**src/rtl/burst_sched_pkg.sv**
```systemverilog
// burst_sched_pkg: shared defaults, widths and state types for the burst credit scheduler
package burst_sched_pkg;
   localparam int N_CH_D    = 4;
   localparam int CNT_MAX_D = 24;
   localparam int DIV_D     = 4;
   localparam int CRD_MAX_D = 15;
   localparam int CNT_W     = $clog2(CNT_MAX_D + 1);
   localparam int CRD_W     = $clog2(CRD_MAX_D + 1);
   typedef enum logic {M_IDLE, M_COUNT} meas_state_t;
   typedef enum logic {S_IDLE, S_SERVE} sched_state_t;
endpackage

```
**src/rtl/burst_meter.sv**
```systemverilog
// burst_meter: measures one channel's burst length and accumulates saturating pending credit
module burst_meter
   import burst_sched_pkg::*;
#(
   parameter int CNT_MAX = CNT_MAX_D,
   parameter int DIV     = DIV_D,
   parameter int CRD_MAX = CRD_MAX_D
) (
   input  logic                             clk,
   input  logic                             reset,
   input  logic                             in,
   input  logic                             clr,
   output logic [$clog2(CRD_MAX + 1)-1:0]   pend,
   output logic                             drop
);
   localparam int cnt_w = $clog2(CNT_MAX + 1);
   localparam int crd_w = $clog2(CRD_MAX + 1);
   localparam int sum_w = (cnt_w > crd_w ? cnt_w : crd_w) + 1;
   localparam int sh    = $clog2(DIV);
   meas_state_t      state;
   logic [cnt_w-1:0] cnt;
   logic [cnt_w-1:0] credit;
   logic [crd_w-1:0] base;
   logic [sum_w-1:0] sum;
   logic             done;
   logic             clip;
   // a grant in the same cycle as a completion starts the new total from zero
   always_comb begin
      done   = (state == M_COUNT) && !in;
      credit = cnt >> sh;
      base   = clr ? '0 : pend;
      sum    = sum_w'(base) + sum_w'(credit);
      clip   = sum > sum_w'(CRD_MAX);
   end
   always_ff @(posedge clk) begin
      if (reset) begin
         state <= M_IDLE;
         cnt   <= '0;
         pend  <= '0;
         drop  <= 1'b0;
      end else begin
         drop <= 1'b0;
         if (state == M_IDLE) begin
            if (in) begin
               state <= M_COUNT;
               cnt   <= cnt_w'(1);
            end
         end else if (in) begin
            cnt <= (cnt == cnt_w'(CNT_MAX)) ? cnt : cnt + 1'b1;
         end else begin
            state <= M_IDLE;
            cnt   <= '0;
         end
         if (done && credit != '0) begin
            pend <= clip ? crd_w'(CRD_MAX) : sum[crd_w-1:0];
            drop <= clip;
         end else if (clr) begin
            pend <= '0;
         end
      end
   end
endmodule

```
**src/rtl/burst_credit_sched.sv**
```systemverilog
// burst_credit_sched: per-channel burst metering with round-robin service of credits on one shared pulse line
module burst_credit_sched
   import burst_sched_pkg::*;
#(
   parameter int N_CH    = N_CH_D,
   parameter int CNT_MAX = CNT_MAX_D,
   parameter int DIV     = DIV_D,
   parameter int CRD_MAX = CRD_MAX_D
) (
   input  logic                        clk,
   input  logic                        reset,
   input  logic [N_CH-1:0]             in,
   output logic                        out,
   output logic [$clog2(N_CH)-1:0]     out_ch,
   output logic                        busy,
   output logic                        drop
);
   localparam int ch_w  = $clog2(N_CH);
   localparam int crd_w = $clog2(CRD_MAX + 1);
   logic [crd_w-1:0] pend [N_CH];
   logic [N_CH-1:0]  clr;
   logic [N_CH-1:0]  drops;
   sched_state_t     state;
   logic [ch_w-1:0]  ptr;
   logic [ch_w-1:0]  gnt;
   logic [crd_w-1:0] rem;
   logic             found;
   for (genvar i = 0; i < N_CH; i++) begin : g_meter
      burst_meter #(.CNT_MAX(CNT_MAX), .DIV(DIV), .CRD_MAX(CRD_MAX)) u_meter (
         .clk   (clk),
         .reset (reset),
         .in    (in[i]),
         .clr   (clr[i]),
         .pend  (pend[i]),
         .drop  (drops[i])
      );
   end
   // search starts one past the last served channel so every channel gets a turn
   always_comb begin
      found = 1'b0;
      gnt   = '0;
      for (int k = 1; k <= N_CH; k++) begin
         if (!found && pend[(int'(ptr) + k) % N_CH] != '0) begin
            found = 1'b1;
            gnt   = ch_w'((int'(ptr) + k) % N_CH);
         end
      end
      clr = (state == S_IDLE && found) ? (N_CH'(1) << gnt) : '0;
   end
   assign out  = (state == S_SERVE);
   assign busy = out;
   assign drop = |drops;
   always_ff @(posedge clk) begin
      if (reset) begin
         state  <= S_IDLE;
         ptr    <= ch_w'(N_CH - 1);
         rem    <= '0;
         out_ch <= '0;
      end else if (state == S_IDLE) begin
         if (found) begin
            state  <= S_SERVE;
            ptr    <= gnt;
            out_ch <= gnt;
            rem    <= pend[gnt];
         end
      end else if (rem == crd_w'(1)) begin
         state  <= S_IDLE;
         out_ch <= '0;
         rem    <= '0;
      end else begin
         rem <= rem - 1'b1;
      end
   end
endmodule

```
**config.mk**
```make
export PLATFORM = asap7
export DESIGN_NAME = burst_credit_sched
export DESIGN_NICKNAME = d
export VERILOG_FILES = /design/src/rtl/burst_sched_pkg.sv /design/src/rtl/burst_meter.sv /design/src/rtl/burst_credit_sched.sv
export SDC_FILE = /design/constraint.sdc
export NUM_CORES = 1
export LEC_CHECK = 0
export ABC_AREA = 1
export BUFFER_PORTS_ARGS = -buffer_cell BUFx2_ASAP7_75t_R
export CORE_ASPECT_RATIO = 1.4
export CORE_MARGIN = 1.2
export CORE_UTILIZATION = 53
export CORNER = TC
export CTS_CLUSTER_DIAMETER = 50
export DETAILED_ROUTE_END_ITERATION = 7
export PLACE_DENSITY = 0.72
export SETUP_SLACK_MARGIN = 40.0
export SYNTH_ARGS = -nofsm -noshare
export SYNTH_HDL_FRONTEND = slang
export SYNTH_SLANG_ARGS = --single-unit
```
**constraint.sdc**
```tcl
# times in ps, capacitances in fF
create_clock -name clk -period 590 [get_ports clk]
set_input_delay 0 -clock clk [delete_from_list [all_inputs] [get_ports clk]]
set_output_delay 0 -clock clk [all_outputs]
set_load 3 [all_outputs]
```
==> reports/results.tsv, run 1 <==
metric	value	unit
Core Box Area	107	sq um
Antenna diodes	0	
Total Neg Setup Slack	0	ps
dpl cells	580	
Worst Path Required	636	ps
post-synthesis async set-or-reset flop share	0	
# resized after CTS	0	
Arrival @ worst endpoint	565	ps
Reg area	15.5	sq um
worst skew pair latency	59	ps
Fmax achieved	1.93	GHz
Setup violations, final	0	
largest net degree at the start of global routing	29	
post-DR vias/cell	6.62	
Reg-to-Reg End	g_meter[3].u_meter.pend[0]$_SDFF_PP0_	
Worst R2R Setup Slack	71	ps
CP Launch Type	register	
Hold Slack	2.37	ps
crit path time final	519	ps
Synth cell types	39	
Slew Limit Fails	0	
final non-filler cell total	597	
Yosys reg bits	53	
CTS tree	built	
RSZ-0062 raised after global routing	no	
status	finished, final reports clean	
Setup CP Type	register to register	
Worst-path clk slew	28	ps
TritonCTS Buffers	5	
CTS Root Cell	BUFx4	
GPL Wtd Cong	0.611	
ANT nets after route	0	
Die H	14.8	um
global-route wire length before repair	1650	um
Least-Margin Pin Slew	180	ps
DRC	0	
H-Tree Depth	2	
Area Growth Syn to Fin	5.78	%
power per cell area	8520	nW/um^2
Port Buffer Count	10	
final hold vios	0	
total die area	166	sq um
synth top area cells	DFFHQNx1 27%, NOR2x1 7.8%, AOI21x1 7.0%, NAND2x1 6.9%, AO21x1 6.3%	
hold_sp	in[1]	
# clock sinks	53	
leak pwr	52.4	nW
Initial Util	0.543	
Hold Path Class	primary input to register	
Initial DRT Pass Iterations	4	
# rows	45	
Layout Skew	3.40	ps
I/O Pins	11	
DIE WIDTH	11.2	um
crit share post-route	0.879	
top post-synthesis cells by count	68 x INVx1, 53 x DFFHQNx1, 52 x NOR2x1	
top-count cell post-synth	INVx1	
VDD IR max	3.03	mV
footprint of the multi-input gates	37.3	sq um
Max Cap Viol	0	
Clock Tree Buf Depth	2	
top_reg_cell synth	DFFHQNx1	
Hold Crit Depth	5	
Final nets	516	
dpl hpwl	806	um
Reg2Reg Launch Point	ptr[1]$_SDFFE_PP1P_	
Seq/Total Area, Yosys	0.266	
Worst Hold Endpoint	g_meter[1].u_meter.state$_SDFF_PP0_	
top-area cell type share of the netlist area	0.266	
Mapped Area	58.0	sq um
wire length per cell	1.66	um
number of global-route vias before repair	3736	
All-Layer GR Usage	0.0761	
syn avg cell area	0.117	sq um
DR vias	3955	
CP endpoint kind	register	
global route overflow	0	
Syn Inst Count	495	
top cell type by total area after synthesis	DFFHQNx1	
DR iter-0 viols	68	
final WL	989	um
reg2reg path depth	18	
share of cells above drive strength 1	0.201	
Net Count, Synth	505	
Max FO, Critical Path	7	
synth warn	1	
filler cell count	589	
Max-slew headroom	0.439	
## registers in the layout (all words and copies together) (netlist names)
name / cells
g_meter.u_meter.drop: 4
g_meter.u_meter.pend: 16
g_meter.u_meter.cnt: 20
rem: 4
g_meter.u_meter.state: 4
ptr: 2
out_ch: 2
busy: 1
## through the flow
stage                      util  instance area (sq um)  worst slack, ps  power [mW]
after floorplan               -                   58.0              126       0.445
after global placement    0.561                   60.0             83.1       0.469
after detailed placement  0.561                   60.0             75.3       0.472
after CTS                 0.574                   61.4             75.1       0.524
after global routing      0.574                   61.4             49.3       0.543
final                     0.574                   61.4             71.3       0.523
## cells by family (layout without fill, tap and decap cells)
| group | Yosys count | count (layout) | synth area share |
|---|---|---|---|
| AOI/OAI and AO/OA | 139 | 139 | 0.257 |
| xor gates and xnor gates | 12 | 12 | 0.0339 |
| adders and majority gates | 4 | 4 | 0.0141 |
| buffers and inverters | 93 | 105 | 0.0912 |
| DFF | 53 | 53 | 0.266 |
| and+or+nand+nor | 194 | 194 | 0.337 |
## critical path, cell delays in order (launching register included)
cell	delay, ps
DFFHQNx1	98
INVx4	30
NOR2x1	19
OAI21x1	16
AND2x2	29
NAND2x2	19
NOR2x1	20
NOR2x1	18
OAI21x1	28
NAND3x2	33
INVx2	23
NAND2x1	18
NAND2x1	17
OR2x2	29
FAx1	20
INVx1	24
OAI21x1	17
AOI21x1	27
AOI21x1	16
## where the power goes
group	switching (mW)	internal, mW	total (mW)	leakage, nW
combinational	0.211	0.124	0.335	39.8
clock	0.0331	0.0209	0.0540	0.878
sequential	0.0133	0.121	0.134	11.7
total	0.257	0.266	0.523	52.4
## placed cells by master (no fill, tap or decap), drive strengths merged, types with 16 or more instances in the layout
cell,netlist,layout
INV,75,76
DFFHQN,53,53
NOR2,53,53
NAND2,51,51
AO21,43,43
AOI21,35,35
OAI21,31,31
BUF,18,29
AND3,26,26
AND2,19,19
NAND3,16,16
## worst max-delay path by stage
stage,start,end,cells after the start
after floorplan,ptr[0]$_SDFFE_PP1P_,g_meter[0].u_meter.pend[1]$_SDFF_PP0_,19
after global placement,ptr[1]$_SDFFE_PP1P_,g_meter[3].u_meter.pend[0]$_SDFF_PP0_,17
after detailed placement,ptr[1]$_SDFFE_PP1P_,g_meter[3].u_meter.pend[0]$_SDFF_PP0_,18
after CTS,ptr[1]$_SDFFE_PP1P_,g_meter[3].u_meter.pend[0]$_SDFF_PP0_,18
after global routing,ptr[1]$_SDFFE_PP1P_,g_meter[0].u_meter.pend[0]$_SDFF_PP0_,18
final,ptr[1]$_SDFFE_PP1P_,g_meter[3].u_meter.pend[0]$_SDFF_PP0_,18
## layout make-up
cell class,instances,area share
flip-flops and latches,53,0.252
repair buffers,22,0.0268
clock inverters,1,0.00119
multi-input cells,349,0.607
clock buffers,7,0.0114
well taps,90,0.0427
inverters,75,0.0587
## routing by layer
layer / wire length [um] / share of wire / vias to the layer above / GRT usage
M1: - / - / 1636 / -
M2: 363 / 0.37 / 2156 / 0.153
M3: 542 / 0.55 / 131 / 0.172
M4: 45 / 0.046 / 32 / 0.0130
M5: 37 / 0.037 / 0 / 0.0275
M6: 0 / 0 / 0 / 0
M7: 0 / 0 / - / 0
## repair_timing
action / in CTS / in global routing
hold buffers: 9 / 0
hold endpoints to repair: 23 / 0
setup buffers: 0 / 0
No activity file was read; power rests on OpenSTA's default activity.
==> inputs of run 2 (changes only) <==
--- a/config.mk
+++ b/config.mk
@@ -9,11 +9,10 @@
 export BUFFER_PORTS_ARGS = -buffer_cell BUFx2_ASAP7_75t_R
 export CORE_ASPECT_RATIO = 1.4
 export CORE_MARGIN = 1.2
-export CORE_UTILIZATION = 53
+export CORE_UTILIZATION = 23
 export CORNER = TC
 export CTS_CLUSTER_DIAMETER = 50
 export DETAILED_ROUTE_END_ITERATION = 7
-export PLACE_DENSITY = 0.72
 export SETUP_SLACK_MARGIN = 40.0
 export SYNTH_ARGS = -nofsm -noshare
 export SYNTH_HDL_FRONTEND = slang
==> run 2 against run 1 <==
  * Final cell count up 8.0%
  * Clock skew up 1.2 ps
  * Clock power down 3%
  * Combinational power up 2%
  * Global-route usage down 3.7 points
  * Critical endpoint is now g_meter[0].u_meter.pend[0]$_SDFF_PP0_
==> reports/results.tsv, run 2 (synthesis gave the netlist of run 1 again) <==
metric	value	unit	change
TritonCTS Buffers	5		unchanged
All-Layer GR Usage	0.0394		-0.0367
global route overflow	0		unchanged
worst skew pair latency	59	ps	about the same
# rows	69		+53%
DR iter-0 viols	67		-1.5%
Slew Limit Fails	0		unchanged
Hold Path Class	primary input to register		
GPL Wtd Cong	0.530		-13%
Port Buffer Count	10		unchanged
power per cell area	8370	nW/um^2	-1.8%
Layout Skew	4.65	ps	+1.24 ps
Worst Path Required	646	ps	+10 ps
Largest register FFs	20		unchanged
Antenna diodes	0		unchanged
Worst R2R Setup Slack	64	ps	-7 ps
I/O Pins	11		unchanged
Top reg by flops	g_meter.u_meter.cnt		
Arrival @ worst endpoint	582	ps	+17 ps
crit share post-route	0.891		+0.0118
Die H	21.2	um	+43%
post-DR vias/cell	5.96		-10%
# clock sinks	53		unchanged
filler cell count	1132		+92%
status	finished, final reports clean		
postcts setup bufs	0		unchanged
Least-Margin Pin Slew	189	ps	+9.36 ps
VDD IR max	2.06	mV	-32%
global-route wire length before repair	1720	um	+4.0%
Initial DRT Pass Iterations	3		-1
CP endpoint kind	register		
crit path buf inv count	5		+2
DRC	0		unchanged
reg2reg path depth	19		+1
DR vias	3841		-2.9%
Core Box Area	248	sq um	+130%
dpl cell area	61.5	sq um	+2.5%
kind of cell adding the most delay to the critical path	simple AND/OR/NAND/NOR gates		
final WL	1060	um	+6.8%
crit-path cells	BUFx3, INVx8, NAND2x2, AOI21x1, INVx1, NOR2x1, NOR2x1, NOR2x1, AO21x1, NAND2x2, INVx5, NOR2x1, NOR2x1, NAND2x1, FAx1, INVx1, OAI21x1, NAND3x1, AOI21x1		
Total Neg Setup Slack	0	ps	unchanged
Max FO, Critical Path	12		+5
H-Tree Depth	2		unchanged
Hold Crit Depth	5		unchanged
Design Area, Final	62.8	sq um	+2.3%
most numerous cell on the critical path	NOR2x1		
hold_sp	in[1]		
final hold vios	0		unchanged
number of global-route vias before repair	3617		-3.2%
CTS Root Cell	BUFx4		
Setup CP Type	register to register		
Fmax achieved	1.90	GHz	-1.3%
Reg2Reg Launch Point	ptr[0]$_SDFFE_PP1P_		
Initial Util	0.234		-0.309
Worst-path clk slew	29	ps	about the same
leak pwr	52.5	nW	about the same
largest net degree at the start of global routing	29		unchanged
CP Launch Type	register		
Final nets	517		+0.19%
crit path time final	526	ps	+6.97 ps
# resized after CTS	0		unchanged
Setup violations, final	0		unchanged
Crit-path slowest cell	DFFHQNx1		
total die area	335	sq um	+100%
DIE WIDTH	15.8	um	+41%
commonest non-fill, non-tap cell in the layout	INVx1		
RSZ-0062 raised after global routing	no		
most frequent cells in the layout	68 x INVx1, 53 x DFFHQNx1, 52 x NOR2x1		
Hold Slack	2.96	ps	+0.587 ps
CTS tree	built		
Clock Tree Buf Depth	2		unchanged
Max Cap Viol	0		unchanged
Reg-to-Reg End	g_meter[0].u_meter.pend[0]$_SDFF_PP0_		
Top Registers	g_meter.u_meter.cnt (20), g_meter.u_meter.pend (16)		
ANT nets after route	0		unchanged
footprint of the multi-input gates	37.3	sq um	unchanged
wire length per cell	1.64	um	-1.2%
Max-slew headroom	0.409		-0.0293
Area Growth Syn to Fin	8.21	%	
share of cells above drive strength 1	0.201		unchanged
dpl hpwl	867	um	+7.5%
CP max stage delay	58	ps	-39 ps
Reg area	15.5	sq um	unchanged
Worst Hold Endpoint	g_meter[1].u_meter.state$_SDFF_PP0_		
run 2: worst max path at each step:
stage,start,endpoint,slack [ps],cells after the start
2_1_floorplan,ptr[0]$_SDFFE_PP1P_,g_meter[0].u_meter.pend[1]$_SDFF_PP0_,126,19
3_3_place_gp,ptr[0]$_SDFFE_PP1P_,g_meter[2].u_meter.pend[1]$_SDFF_PP0_,75,17
3_5_place_dp,ptr[1]$_SDFFE_PP1P_,g_meter[0].u_meter.pend[2]$_SDFF_PP0_,73,18
4_1_cts,ptr[0]$_SDFFE_PP1P_,g_meter[0].u_meter.pend[0]$_SDFF_PP0_,70,19
5_1_grt,ptr[0]$_SDFFE_PP1P_,g_meter[0].u_meter.pend[0]$_SDFF_PP0_,45,19
6_report,ptr[0]$_SDFFE_PP1P_,g_meter[0].u_meter.pend[0]$_SDFF_PP0_,64,19
run 2: what timing repair did:
item / 4_1_cts / 5_1_grt
hold endpoints to repair: 22 / 0
setup endpoints to repair: 0 / 0
hold buffers: 9 / 0
run 2: area by class of cell:
cell class	instances	area share
multi-input cells	349	0.594
repair buffers	23	0.0276
flip-flops and latches	53	0.246
well taps	138	0.0641
inverters	75	0.0573
clock buffers	7	0.0111
run 2: worst reg2reg max path, delay by kind of cell, from the launching register on:
family | cells | stage delay [ps]
AOI/OAI and AO/OA | 4 | 96
and+or+nand+nor | 9 | 214
adders and majority gates | 1 | 27
buffers and inverters | 5 | 127
DFF | 1 | 58
run 2: metrics by stage:
stage	worst slack, ps	util	total power [mW]	cells
2_1_floorplan	126	-	0.445	495
3_3_place_gp	75.3	0.247	0.478	629
3_5_place_dp	73.1	0.247	0.478	629
4_1_cts	69.7	0.253	0.529	645
5_1_grt	44.7	0.253	0.546	645
6_report	64.4	0.253	0.526	645
run 2: layer usage:
metal | share of wire | global-route usage | wire length (um)
M2 | 0.37 | 0.0781 | 392
M6 | 0 | 0 | 0
M5 | 0.028 | 0.0131 | 30
M7 | 0 | 0 | 0
M4 | 0.030 | 0.00496 | 32
M3 | 0.57 | 0.0917 | 601
run 2: where the power goes:
group / total, mW / switching (mW) / internal [mW]
clock network: 0.0524 / 0.0321 / 0.0203
logic: 0.343 / 0.218 / 0.125
registers: 0.130 / 0.00918 / 0.121
